$ cat src/rtl/led_frame_sequencer.sv
// Sequences the LED capture shift register: gap detection, bit gating, passthrough confirmation, frame bookkeeping.
// One cycle from input bit to o_valid; no backpressure, and bits arriving outside CAPTURE are never forwarded.
module led_frame_sequencer #(
  parameter int RESET_CYCLES = 2500,
  parameter int LED_BITS     = 24,
  parameter int PT_TIMEOUT   = 4,
  parameter int CNT_W        = 16
) (
  input  logic             i_clk,
  input  logic             i_reset_n,
  input  logic             i_bit_valid,
  input  logic             i_bit,
  input  logic             i_line_idle,
  input  logic             i_passthru_en,
  output logic             o_treset,
  output logic             o_valid,
  output logic             o_valid_strobe,
  output logic             o_decode_bit,
  output logic             o_latch,
  output logic             o_frame_active,
  output logic [4:0]       o_bit_count,
  output logic [CNT_W-1:0] o_fwd_count,
  output logic [CNT_W-1:0] o_frame_count,
  output logic             o_error
);

  localparam int IW = $clog2(RESET_CYCLES + 1);
  localparam int PW = $clog2(PT_TIMEOUT + 1);
  localparam logic [IW-1:0] IDLE_MAX = IW'(RESET_CYCLES);
  localparam logic [PW-1:0] PT_LAST  = PW'(PT_TIMEOUT - 1);
  localparam logic [4:0]    LB       = 5'(LED_BITS);
  localparam logic [4:0]    LB_LAST  = 5'(LED_BITS - 1);

  typedef enum logic [1:0] {WAIT_RESET, CAPTURE, WAIT_PT, FORWARD} state_t;

  state_t           state_q;
  logic [IW-1:0]    idle_cnt_q, idle_cnt_d;
  logic [PW-1:0]    pt_cnt_q;
  logic [4:0]       bit_count_q;
  logic [CNT_W-1:0] fwd_count_q, fwd_inc, frame_count_q;
  logic             treset_q, valid_q, decode_q, latch_q, error_q;
  logic             gap;

  always_comb begin
    idle_cnt_d = idle_cnt_q;
    if (i_bit_valid || !i_line_idle) idle_cnt_d = '0;
    else if (idle_cnt_q != IDLE_MAX)  idle_cnt_d = idle_cnt_q + 1'b1;
  end

  // Gap fires only on the step into saturation, so one long idle stretch yields one event.
  assign gap     = (idle_cnt_q != IDLE_MAX) && (idle_cnt_d == IDLE_MAX);
  assign fwd_inc = (&fwd_count_q) ? fwd_count_q : fwd_count_q + 1'b1;

  always_ff @(posedge i_clk or negedge i_reset_n) begin
    if (!i_reset_n) idle_cnt_q <= '0;
    else            idle_cnt_q <= idle_cnt_d;
  end

  always_ff @(posedge i_clk or negedge i_reset_n) begin
    if (!i_reset_n) begin
      state_q       <= WAIT_RESET;
      pt_cnt_q      <= '0;
      bit_count_q   <= '0;
      fwd_count_q   <= '0;
      frame_count_q <= '0;
      treset_q      <= 1'b0;
      valid_q       <= 1'b0;
      decode_q      <= 1'b0;
      latch_q       <= 1'b0;
      error_q       <= 1'b0;
    end else begin
      treset_q <= gap;
      valid_q  <= 1'b0;
      decode_q <= 1'b0;
      latch_q  <= 1'b0;
      error_q  <= 1'b0;
      case (state_q)
        WAIT_RESET: begin
          if (gap) begin
            state_q     <= CAPTURE;
            bit_count_q <= '0;
            fwd_count_q <= '0;
          end
        end
        CAPTURE: begin
          if (gap) begin
            // A partial frame is an error; an empty one simply re-arms.
            if (bit_count_q != 5'd0) error_q <= 1'b1;
            bit_count_q <= '0;
            fwd_count_q <= '0;
          end else if (i_bit_valid && (bit_count_q < LB)) begin
            valid_q     <= 1'b1;
            decode_q    <= i_bit;
            bit_count_q <= bit_count_q + 1'b1;
            if (bit_count_q == LB_LAST) begin
              state_q  <= WAIT_PT;
              pt_cnt_q <= '0;
            end
          end
        end
        WAIT_PT: begin
          if (gap) begin
            error_q     <= 1'b1;
            state_q     <= CAPTURE;
            bit_count_q <= '0;
            fwd_count_q <= '0;
          end else begin
            if (i_bit_valid) fwd_count_q <= fwd_inc;
            if (i_passthru_en) begin
              latch_q <= 1'b1;
              state_q <= FORWARD;
            end else if (pt_cnt_q == PT_LAST) begin
              error_q <= 1'b1;
              state_q <= WAIT_RESET;
            end else begin
              pt_cnt_q <= pt_cnt_q + 1'b1;
            end
          end
        end
        FORWARD: begin
          if (gap) begin
            frame_count_q <= frame_count_q + 1'b1;
            state_q       <= CAPTURE;
            bit_count_q   <= '0;
            fwd_count_q   <= '0;
          end else if (!i_passthru_en) begin
            error_q <= 1'b1;
            state_q <= WAIT_RESET;
          end else if (i_bit_valid) begin
            fwd_count_q <= fwd_inc;
          end
        end
        default: state_q <= WAIT_RESET;
      endcase
    end
  end

  assign o_treset       = treset_q;
  assign o_valid        = valid_q;
  assign o_valid_strobe = valid_q;
  assign o_decode_bit   = decode_q;
  assign o_latch        = latch_q;
  assign o_error        = error_q;
  assign o_bit_count    = bit_count_q;
  assign o_fwd_count    = fwd_count_q;
  assign o_frame_count  = frame_count_q;
  assign o_frame_active = ((state_q == CAPTURE) && (bit_count_q != 5'd0)) ||
                          (state_q == WAIT_PT) || (state_q == FORWARD);

endmodule

$ cat config.mk
export PLATFORM = asap7
export DESIGN_NAME = led_frame_sequencer
export DESIGN_NICKNAME = d
export VERILOG_FILES = /design/src/rtl/led_frame_sequencer.sv
export SDC_FILE = /design/constraint.sdc
export NUM_CORES = 1
export LEC_CHECK = 0
export BUFFER_PORTS_ARGS = -buffer_cell BUFx4_ASAP7_75t_R
export CAP_MARGIN = 20
export CORE_UTILIZATION = 55
export CORNER = TC
export CTS_CLUSTER_DIAMETER = 40
export DETAILED_ROUTE_END_ITERATION = 10
export PLACE_DENSITY_LB_ADDON = 0.12
export SLEW_MARGIN = 5
export SYNTH_ARGS = -nofsm -noshare
export SYNTH_HDL_FRONTEND = slang
export SYNTH_SLANG_ARGS = --single-unit
$ cat constraint.sdc
# times in ps, capacitances in fF
create_clock -name i_clk -period 620 [get_ports i_clk]
set_input_delay 31 -clock i_clk [delete_from_list [all_inputs] [get_ports i_clk]]
set_output_delay 31 -clock i_clk [all_outputs]
set_load 0.5 [all_outputs]
# After elaboration in Yosys (flattened, before gate mapping)
# Cells that the tools add are included.
[word_totals]
inputBits = 6
word_cells = 102
reg_bits = 59
latch_bits = 0
romBits = 0
ram_bits = 0
n_memories = 0
[op_classes]
n_mux = 47
mul = 0
add_sub_neg = 5
n_div = 0
shifts = 0
n_bitwise = 0
order_cmp = 1
eq_ne = 20
reduce_logical = 18
[ops]
columns = ["op", "n"]
rows = [
  ["$mux W16", 6],
  ["$pmux W16 S3", 1],
  ["$add A16 B1 Y16 const B", 2],
  ["$mux W12", 2],
  ["$mux W2", 9],
  ["$mux W3", 6],
  ["$mux W1", 16],
  ["$reduce_and A16 Y1", 1],
  ["$mux W5", 3],
  ["$ne A2 B2 Y1 const B", 7],
  ["$add A12 B1 Y12 const B", 1],
  ["$eq A12 B12 Y1 const B", 1],
  ["$ne A12 B12 Y1 const B", 1],
  ["$pmux W5 S2", 1],
  ["$ne A3 B3 Y1 const B", 3],
  ["$pmux W2 S4", 1],
  ["$reduce_and A7 Y1", 1],
  ["$pmux W3 S2", 1],
  ["$reduce_and A2 Y1", 3],
  ["$reduce_and A6 Y1", 1],
  ["$add A5 B1 Y5 const B", 1],
  ["$eq A5 B5 Y1 const B", 1],
  ["$lt A5 B5 Y1 const B", 1],
  ["$reduce_bool A5 Y1", 1],
  ["14 further kinds", 20],
]

# Depth between registers and ports, before layout
# Gate-level depths: netlist of the first run.
[logic_depth]
depth_word = 7
depth_mapped = 9
mapped_depth_nobuf = 7

# Least setup slack after synthesis of the first run
# OpenSTA, ideal clock, no wires.
[synth_timing]
path_kind = "register -> register"
start = "register idle_cnt_q[4]"
end = "register frame_count_q[4] (netlist: o_frame_count[4])"
required_time_ps = 595.8
n_path_buf = 1
stages_incl_launch_ff = 8
slack_ps = 243.9
arrival_time_ps = 352.0
synth_period_minus_slack_ps = 376.1
cell_sequence = "DFFASRHQNx1 -> OR4x2 -> OA21x2 -> OR4x1 -> OR5x1 -> BUFx6f -> OR5x1 -> XNOR2x1"
[synth_between]
elab_chain_len = 6
word_cells_on_any_way = 7
[synth_rtl]
columns = ["item", "line_no", "rtl"]
rows = [
  ["start, declared", "37", "logic [IW-1:0] idle_cnt_q, idle_cnt_d;"],
  ["start signal, assigned", "56", "else idle_cnt_q <= idle_cnt_d;"],
  ["$add A12 B1 Y12 / $ne A12 B12 Y1 (equally long branches)", "47, 51", ""],
  ["$mux W12", "47", "else if (idle_cnt_q != IDLE_MAX) idle_cnt_d = idle_cnt_q + 1'b1;"],
  ["$mux W12", "46", "if (i_bit_valid || !i_line_idle) idle_cnt_d = '0;"],
  ["$eq A12 B12 Y1", "51", "assign gap = (idle_cnt_q != IDLE_MAX) && (idle_cnt_d == IDLE_MAX);"],
  ["$logic_and A1 B1 Y1 *", "51", ""],
  ["$reduce_and A2 Y1 (no line) *", "-", ""],
  ["end signal, assigned", "122", "frame_count_q <= frame_count_q + 1'b1;"],
  ["end, declared", "40", "logic [CNT_W-1:0] fwd_count_q, fwd_inc, frame_count_q;"],
]
# Mark *: on every way between the ends. The rest lies on a longest branch, timed or not.
# A chain may end at the register's enable or synchronous reset.

# Final worst setup path of the first run
[layout_timing]
start = "register idle_cnt_q[1]"
end = "register frame_count_q[4] (netlist: o_frame_count[4])"
# Same word-level chain as after synthesis.

==> impl_metrics.json, run 1 <==
{
  "run_status": "finished clean",
  "multi_input_comb_area_um2": 22.0,
  "yosysWarnings": 1,
  "h-tree-depth": 3,
  "synthToLayoutAreaGrowth_pct": 22.5,
  "track_usage_pct": 8.70,
  "grt_first_pass_wirelength_mm": 1.44,
  "power_leakage_uw": 0.0453,
  "hold_violations": 0,
  "switching_share_pct": 33.4,
  "fin_ws_ps": 183,
  "die-area_um2": 128,
  "nFillCells": 468,
  "diodes": 0,
  "vdd_ir_drop_max_mv": 1.35,
  "num_vias": 3448,
  "fin_skew_ps": 6.43,
  "worstSetupStartpointType": "register",
  "fin_crit_ps": 437,
  "dr_wl_m4_um": 72,
  "p_comb_share_pct": 24.4,
  "power.switching_uw": 81.5,
  "critPathKind": "reg -> reg",
  "worstPathRequired_ps": 662,
  "clkTransAtPathRegs_ps": 33,
  "synthArstFlopShare_pct": 100,
  "wl_m3_um": 439,
  "period_share_pct": 70.4,
  "vias_per_cell": 6.63,
  "fin_nets": 453,
  "cts_buffers": 9,
  "drive_gt1_share_pct": 25.9,
  "hpwl_um": 626,
  "hp-class": "in -> async",
  "synth.avg_cell_area_um2": 0.143,
  "die_y_um": 11.3,
  "setup_tns_ps": 0,
  "gp_congestion": 0.537,
  "slew_violations": 0,
  "final_cell_mix": "59 x DFFASRHQNx1, 59 x TIEHIx1, 57 x INVx1",
  "power.internal_uw": 162,
  "core_um2": 85.3,
  "wl_um": 865,
  "portBuffers": 49,
  "maxCapViolCount": 0,
  "finalSetupViolCount": 0,
  "synth-seq-area-share_pct": 46.9,
  "pin_count": 50,
  "timing.fmax_mhz": 2290,
  "hold_slack_ps": 0.0633,
  "dr.pass1.iters": 6,
  "powerDensity_nw_per_um2": 4170,
  "clkPwrFrac_pct": 35.3,
  "critPathArrivalTime_ps": 479,
  "clock-sinks": 59,
  "end_kind": "register",
  "row_count": 34,
  "synth_largest_type_area_fraction_pct": 46.9,
  "ys_seq_elements": 59,
  "synthTopCellsByArea": "DFFASRHQNx1 47%, AND3x1 5.7%, INVx1 5.2%, NOR2x1 4.8%, AO221x1 4.6%",
  "ys.flop_type": "DFFASRHQNx1",
  "die_x_um": 11.3,
  "dpl_worst_slack_ps": 189,
  "synth.distinct_cells": 32,
  "grt_max_degree": 60,
  "drt_iter0_drc": 131,
  "synth_area_um2": 47.7,
  "initial_core_util_pct": 56.0,
  "route.detailed.drc": 0,
  "wl_per_cell_um": 1.66,
  "worstPathMaxFanout": 12,
  "postRouteAntennaNets": 0,
  "rsz0062_at_grt": "no",
  "cts_buffer_depth": 2,
  "cts_tree": "built",
  "seqCellArea_um2": 22.4,
  "synth_top_area_cell": "DFFASRHQNx1",
  "grt_pass1_vias": 3220,
  "worst_pin_slew_ps": 156,
  "m2_length_um": 321,
  "clk_latency_ps": 62,
  "grt.overflow.total": 0,
  "highest_layer": "M5",
  "postSynthCellCount": 334,
  "clock-root-buffer": "BUFx2",
  "slew_headroom_pct": 51.1,
  "seqPwrFrac_pct": 40.2
}
[layer usage]
metal / vias to the layer above / global-route usage, %
M5: 0 / 2.93
M1: 1311 / -
M7: - / 0
M3: 223 / 17.6
M2: 1872 / 19.9
M4: 42 / 2.41
M6: 0 / 0
[cell type report]
cell class              count  share of cell area (%)
inverters                  57                    4.26
tie cells                  59                    4.41
well taps                  68                    3.39
clock buffers              14                    2.64
flip-flops and latches     59                    38.2
multi-input cells         207                    37.6
clock inverters             2                   0.249
repair buffers             54                    9.17
[critical path, cell delays in order (launching register included)]
cell,delay [ps]
DFFASRHQNx1,84
OR4x1,81
OA21x2,40
OR4x1,53
OR5x1,81
OR5x1,61
XNOR2x1,14
[stage by stage]
stage,power (µW),cells,utilization [%],cell area [µm²]
3_3_place_gp,159,499,66.2,56.4
6_report,244,520,68.6,58.5
4_1_cts,245,520,68.6,58.5
2_1_floorplan,138,392,-,50.3
3_5_place_dp,160,499,66.2,56.4
5_1_grt,252,520,68.6,58.5
[final timing paths]
| check | startpoint | to | slack (ps) | cells past startpoint |
|---|---|---|---|---|
| max | idle_cnt_q[1]$_DFF_PN0_ | o_frame_count[4]$_DFFE_PN0P_ | 183 | 6 |
| min | i_reset_n | o_fwd_count[12]$_DFFE_PN0P_ | 0.06 | 2 |
| max reg2reg | idle_cnt_q[1]$_DFF_PN0_ | o_frame_count[4]$_DFFE_PN0P_ | 183 | 6 |
| min reg2reg | pt_cnt_q[2]$_DFFE_PN0P_ | pt_cnt_q[2]$_DFFE_PN0P_ | 58 | 1 |
| max in group asynchronous | i_reset_n | idle_cnt_q[3]$_DFF_PN0_ | 568 | 2 |
| min in group i_clk | i_bit_valid | idle_cnt_q[1]$_DFF_PN0_ | 8 | 3 |
[cell usage after synthesis, types with 7 or more instances]
library cell and count:
NAND2x1 12, OR2x2 7, AO21x1 10, AO221x1 15, XNOR2x2 12, INVx1 57
OR5x1 8, NOR2x1 26, OR3x1 21, OR4x1 14, BUFx2 8, DFFASRHQNx1 59
AND3x1 31, AND2x2 13
[cells by family after synthesis]
| kind of cell | synth area share [%] |
|---|---|
| other | 0.0916 |
| and+or+nand+nor | 27.3 |
| buffers and inverters | 6.93 |
| DFF | 46.9 |
| xor gates and xnor gates | 6.14 |
| AOI/OAI and AO/OA | 12.7 |
[repair_timing]
item | 4_1_cts | 5_1_grt
setup buffers | 0 | 0
endpoints found under the hold margin | 52 | 0
resized for setup | 0 | 0
hold buffers | 5 | 0
[registers in the layout, summed over array words and instances (netlist names)]
name	cells
o_error	1
o_decode_bit	1
pt_cnt_q	3
o_valid	1
state_q	2
o_treset	1
o_latch	1
idle_cnt_q	12
o_fwd_count	16
o_bit_count	5
o_frame_count	16
[power by group through the flow]
stage / logic, µW / registers (µW) / clock network, µW
5_1_grt: 63.3 / 99.1 / 89.6
4_1_cts: 60.0 / 97.9 / 86.7
3_3_place_gp: 58.6 / 100 / 0
3_5_place_dp: 59.0 / 101 / 0
6_report: 59.6 / 98.0 / 86.2
2_1_floorplan: 42.1 / 95.7 / 0
No activity file was read; power rests on OpenSTA's default activity.
==> run 2, diff against run 1 <==
Settings changed: ABC_AREA set to 1.
Clock period 620 ps to 405 ps, I/O delays scaled along.
==> impl_metrics.json, run 2 <==
{
  "run_status": "finished clean",
  "worstPathMaxFanout": 6,
  "gp_congestion": 0.542,
  "critPathKind": "reg -> reg",
  "pin_count": 50,
  "synth_top_area_cell": "DFFASRHQNx1",
  "worst-path-buf-inv": 3,
  "route.detailed.drc": 0,
  "hpwl_um": 767,
  "grt_first_pass_wirelength_mm": 1.68,
  "numPlacedInstances": 613,
  "hold_violations": 0,
  "m2_length_um": 372,
  "grt_max_degree": 50,
  "wl_mm": 1.01,
  "worst_pin_slew_ps": 130,
  "worstSetupStartpointType": "register",
  "synth.distinct_cells": 34,
  "row_count": 37,
  "drive_gt1_share_pct": 28.0,
  "cp-startpoint": "idle_cnt_q[0]$_DFF_PN0_",
  "clock-sinks": 59,
  "cts_buffers": 9,
  "core_um2": 102,
  "hp-class": "in -> async",
  "dr.pass1.iters": 3,
  "die_x_um": 12.3,
  "yosysMostFrequentCell": "INVx1",
  "yosysWarnings": 1,
  "ys_seq_elements": 59,
  "fin_nets": 573,
  "crit_slowest_cell": "DFFASRHQNx1",
  "power.switching_uw": 73.6,
  "powerDensity_nw_per_um2": 3320,
  "postSynthCellCount": 436,
  "cp_num_cells": 13,
  "h-tree-depth": 3,
  "synth_largest_type_area_fraction_pct": 38.3,
  "period_share_pct": 97.6,
  "timing.fmax_mhz": 2530,
  "timing.rr.start": "idle_cnt_q[0]$_DFF_PN0_",
  "crit_chain": "NOR2x2 -> BUFx3 -> AND2x2 -> NAND2x1 -> OAI21x1 -> AOI21x1 -> NAND3x2 -> INVx3 -> NAND2x2 -> NOR2x2 -> INVx3 -> NOR2x1 -> XOR2x2",
  "rr_worst_depth": 13,
  "dr_wl_m4_um": 81,
  "layout_commonest_cell": "INVx1",
  "power.internal_uw": 161,
  "slowest_delay_ps": 78,
  "end_kind": "register",
  "initial_core_util_pct": 57.0,
  "seqPwrFrac_pct": 44.1,
  "endpoint": "o_frame_count[5]$_DFFE_PN0P_",
  "rsz0062_at_grt": "yes",
  "grt_pass1_vias": 3733,
  "diodes": 0,
  "drt_iter0_drc": 94,
  "cp_top_family": "simple AND/OR/NAND/NOR gates",
  "synth.avg_cell_area_um2": 0.134,
  "fin_crit_ps": 395,
  "synth-seq-area-share_pct": 38.3,
  "num_vias": 3956,
  "finalNonFillerCells": 645,
  "postRouteAntennaNets": 0,
  "maxCapViolCount": 0,
  "yosys-top-cells-count": "76 x INVx1, 59 x DFFASRHQNx1, 57 x OAI21x1",
  "clock-root-buffer": "BUFx2",
  "portBuffers": 49,
  "track_usage_pct": 8.54,
  "fin_skew_ps": 6.14,
  "rrSetupSlack_ps": 10,
  "die-area_um2": 151,
  "r2r-end": "o_frame_count[5]$_DFFE_PN0P_",
  "wl_per_cell_um": 1.57,
  "slew_violations": 0,
  "utilization_pct": 68.9,
  "vdd_ir_drop_max_mv": 1.82,
  "final_cell_mix": "75 x INVx1, 59 x DFFASRHQNx1, 59 x TIEHIx1",
  "critPathArrivalTime_ps": 442,
  "clkTransAtPathRegs_ps": 29,
  "slew_headroom_pct": 59.5,
  "synth_area_um2": 58.4,
  "worstPathRequired_ps": 451,
  "setup_tns_ps": 0,
  "power_leakage_uw": 0.0607,
  "cts_buffer_depth": 2,
  "ys.flop_type": "DFFASRHQNx1",
  "p_comb_share_pct": 6.7,
  "die_y_um": 12.3,
  "wl_m3_um": 523,
  "switching_share_pct": 31.3,
  "grt.overflow.total": 0,
  "vias_per_cell": 6.13,
  "cts_tree": "built",
  "finalSetupViolCount": 0,
  "synthArstFlopShare_pct": 100,
  "synthTopCellsByArea": "DFFASRHQNx1 38%, OAI21x1 11%, NAND2x1 7.5%, NOR2x1 7.5%, XOR2x2 7.4%",
  "synthToLayoutAreaGrowth_pct": 20.8,
  "clk_latency_ps": 62,
  "clkPwrFrac_pct": 49.2
}
## run 2: cell types whose count changed after synthesis, sizes merged, moves of 12 or more
cell,change
XOR2,+24
NAND2,+43
OAI21,+53
AND3,-16
AOI21,+12
XNOR2,-15
OR4,-14
INV,+28
AO221,-15
NOR2,+30
OR3,-19
## run 2: layer usage
layer  up-vias  global-route usage (%)  share of wire, %
M6           0                       0                 0
M2        2165                    18.8                37
M1        1558                       -                 -
M4          41                    2.61               8.0
M3         192                    17.7                52
M5           0                    2.61               3.5
M7           -                       0                 0
## run 2: area by class of cell
cell class / instances / area (µm²)
clock buffers: 14 / 1.36
clock inverters: 1 / 0.0729
fillers: 533 / 31.9
inverters: 85 / 3.92
multi-input cells: 281 / 31.1
flip-flops and latches: 59 / 22.4
well taps: 74 / 2.16
tie cells: 59 / 2.58
repair buffers: 72 / 7.09
## run 2: what timing repair did
action                     4_1_cts  5_1_grt
setup buffers                    0       10
hold buffers                     6        1
resized for setup                0        3
hold endpoints to repair        61        1
setup endpoints to repair        0       20
## run 2: per-stage QoR
step / cell area [µm²] / hold WS (ps) / setup slack, ps / total power, µW
2_1_floorplan: 61.0 / -0.913 / 25.2 / 116
5_1_grt: 70.6 / 3.69 / -2.85 / 242
4_1_cts: 69.5 / 1.74 / 0.841 / 235
3_3_place_gp: 67.7 / 51.6 / 16.5 / 121
6_report: 70.6 / 7.44 / 9.88 / 235
3_5_place_dp: 67.7 / 51.9 / 8.22 / 121
## run 2: worst min-delay path by stage
stage                        startpoint                           end  slack, ps  cells after the start
after floorplan               i_reset_n       idle_cnt_q[0]$_DFF_PN0_       -0.9                      0
after global routing        i_bit_valid             o_valid$_DFF_PN0_          4                      2
after CTS                 i_passthru_en             o_latch$_DFF_PN0_          2                      4
after detailed placement          i_bit        o_decode_bit$_DFF_PN0_         52                      2
after global placement            i_bit        o_decode_bit$_DFF_PN0_         52                      2
final                         i_reset_n  o_frame_count[9]$_DFFE_PN0P_          7                      3
## run 2: logic make-up after synthesis
kind of cell	Yosys count	synth area share (%)
and+or+nand+nor	160	27.2
buffers and inverters	95	8.68
AOI/OAI and AO/OA	94	18.3
DFF	59	38.3
xor gates and xnor gates	27	7.41
other	1	0.0749
## run 2: tightest hold or removal path, delay by kind of cell
family / cells / cell delay, ps
buffers and inverters: 3 / 80
## run 2: power by group through the flow
stage                     sequential (µW)  combinational, µW  clock (µW)
after floorplan                       107               8.62           0
after global placement                107               14.0           0
after detailed placement              107               14.1           0
after CTS                             104               15.1         116
after global routing                  103               17.0         122
final                                 103               15.8         116
==> run 3, diff against run 2 <==
Settings changed: REMOVE_ABC_BUFFERS set to 1.
==> impl_metrics.json, run 3 (synthesis results as in run 2) <==
{
  "final_cell_mix": "75 x INVx1, 59 x DFFASRHQNx1, 59 x TIEHIx1",
  "end_kind": "register",
  "die_x_um": 12.3,
  "hold_slack_ps": 7.66,
  "cts_tree": "built",
  "vdd_ir_drop_max_mv": 1.29,
  "die-area_um2": 151,
  "diodes": 0,
  "cts_buffers": 9,
  "critPathArrivalTime_ps": 433,
  "slew_violations": 0,
  "period_share_pct": 96.1,
  "wl_per_cell_um": 1.63,
  "grt_max_degree": 55,
  "row_count": 37,
  "h-tree-depth": 3,
  "portBuffers": 49,
  "clock-sinks": 59,
  "worstPathRequired_ps": 449,
  "critPathKind": "reg -> reg",
  "initial_core_util_pct": 57.0,
  "hpwl_um": 778,
  "rrSetupSlack_ps": 16,
  "power_leakage_uw": 0.0587,
  "route.detailed.drc": 0,
  "worstSetupStartpointType": "register",
  "fin_nets": 567,
  "die_y_um": 12.3,
  "worstPathMaxFanout": 5,
  "grt_pass1_vias": 3702,
  "setup_tns_ps": 0,
  "num_vias": 3941,
  "gp_congestion": 0.550,
  "utilization_pct": 67.9,
  "timing.fmax_mhz": 2570,
  "fin_skew_ps": 5.73,
  "rr_worst_depth": 13,
  "cts_buffer_depth": 2,
  "hp-class": "in -> reg",
  "worst_pin_slew_ps": 134,
  "dr.pass1.iters": 3,
  "wl_mm": 1.04,
  "drive_gt1_share_pct": 26.8,
  "powerDensity_nw_per_um2": 3070,
  "synthToLayoutAreaGrowth_pct": 19.1,
  "clk_latency_ps": 62,
  "run_status": "finished clean",
  "grt_first_pass_wirelength_mm": 1.70,
  "layout_commonest_cell": "INVx1",
  "pin_count": 50,
  "finalSetupViolCount": 0,
  "grt.overflow.total": 0,
  "maxCapViolCount": 0,
  "worstHoldPathCells": 3,
  "core_um2": 102,
  "power_uw": 214,
  "drt_iter0_drc": 89,
  "track_usage_pct": 8.74,
  "hold_violations": 0,
  "vias_per_cell": 6.19,
  "slew_headroom_pct": 58.1,
  "rsz0062_at_grt": "no",
  "postRouteAntennaNets": 0,
  "fin_crit_ps": 389,
  "clock-root-buffer": "BUFx2",
  "clkTransAtPathRegs_ps": 29
}
-- run 3: changes by cell type in the layout (fill, tap and decap cells not counted), sizes merged --
cell  change
INV       -1
BUF       -7
-- run 3: layout make-up --
| type | count | area [µm²] |
|---|---|---|
| well taps | 74 | 2.16 |
| clock buffers | 13 | 1.05 |
| flip-flops and latches | 59 | 22.4 |
| multi-input cells | 281 | 31.0 |
| tie cells | 59 | 2.58 |
| repair buffers | 66 | 6.50 |
| fillers | 547 | 32.9 |
| inverters | 85 | 3.92 |
-- run 3: critical path, cell delays in order (launching register included) --
cell and delay, ps:
DFFASRHQNx1 80, INVx1 34, NAND2x2 18, NOR2x2 22, AOI21x1 15, INVx2 13
NOR2x2 18, NAND2x1 19, NOR2x1 21, NAND2x2 28, NOR2x2 24, INVx3 19
NOR2x1 18, XOR2x2 36
-- run 3: through the flow --
step           setup WS [ps]  cell area (µm²)  std cells
2_1_floorplan           17.3             59.8        484
3_3_place_gp            17.7             67.5        612
3_5_place_dp            5.81             67.5        612
4_1_cts                 2.19             69.0        631
5_1_grt                0.411             69.6        637
6_report                15.9             69.6        637
-- run 3: worst paths after layout --
path / from / to
max in group asynchronous: i_reset_n / o_fwd_count[9]$_DFFE_PN0P_
worst min register to register: o_frame_count[12]$_DFFE_PN0P_ / o_frame_count[12]$_DFFE_PN0P_
min in group asynchronous: i_reset_n / o_fwd_count[11]$_DFFE_PN0P_
worst max-delay path: idle_cnt_q[2]$_DFF_PN0_ / o_frame_count[13]$_DFFE_PN0P_
worst max register to register: idle_cnt_q[2]$_DFF_PN0_ / o_frame_count[13]$_DFFE_PN0P_
worst min-delay path: i_line_idle / idle_cnt_q[6]$_DFF_PN0_
-- run 3: report_power, final --
| group | internal (µW) | leakage (µW) | switching [µW] |
|---|---|---|---|
| sequential | 103 | 0.00895 | 0.863 |
| clock | 37.6 | 0.00106 | 56.8 |
| combinational | 3.88 | 0.0487 | 11.8 |
| total | 144 | 0.0587 | 69.5 |
-- run 3: what timing repair did --
action                                 in CTS  in global routing
resized for setup                           0                  2
hold buffers                                6                  1
endpoints found under the hold margin      61                  1
setup buffers                               0                  5
setup endpoints to repair                   0                 22
-- run 3: layer usage --
layer	vias to the layer above	wire length, µm	global-route usage [%]
M1	1544	-	-
M7	-	0	0
M5	0	41	3.05
M4	40	88	2.58
M3	183	521	17.3
M6	0	0	0
M2	2174	389	20.0
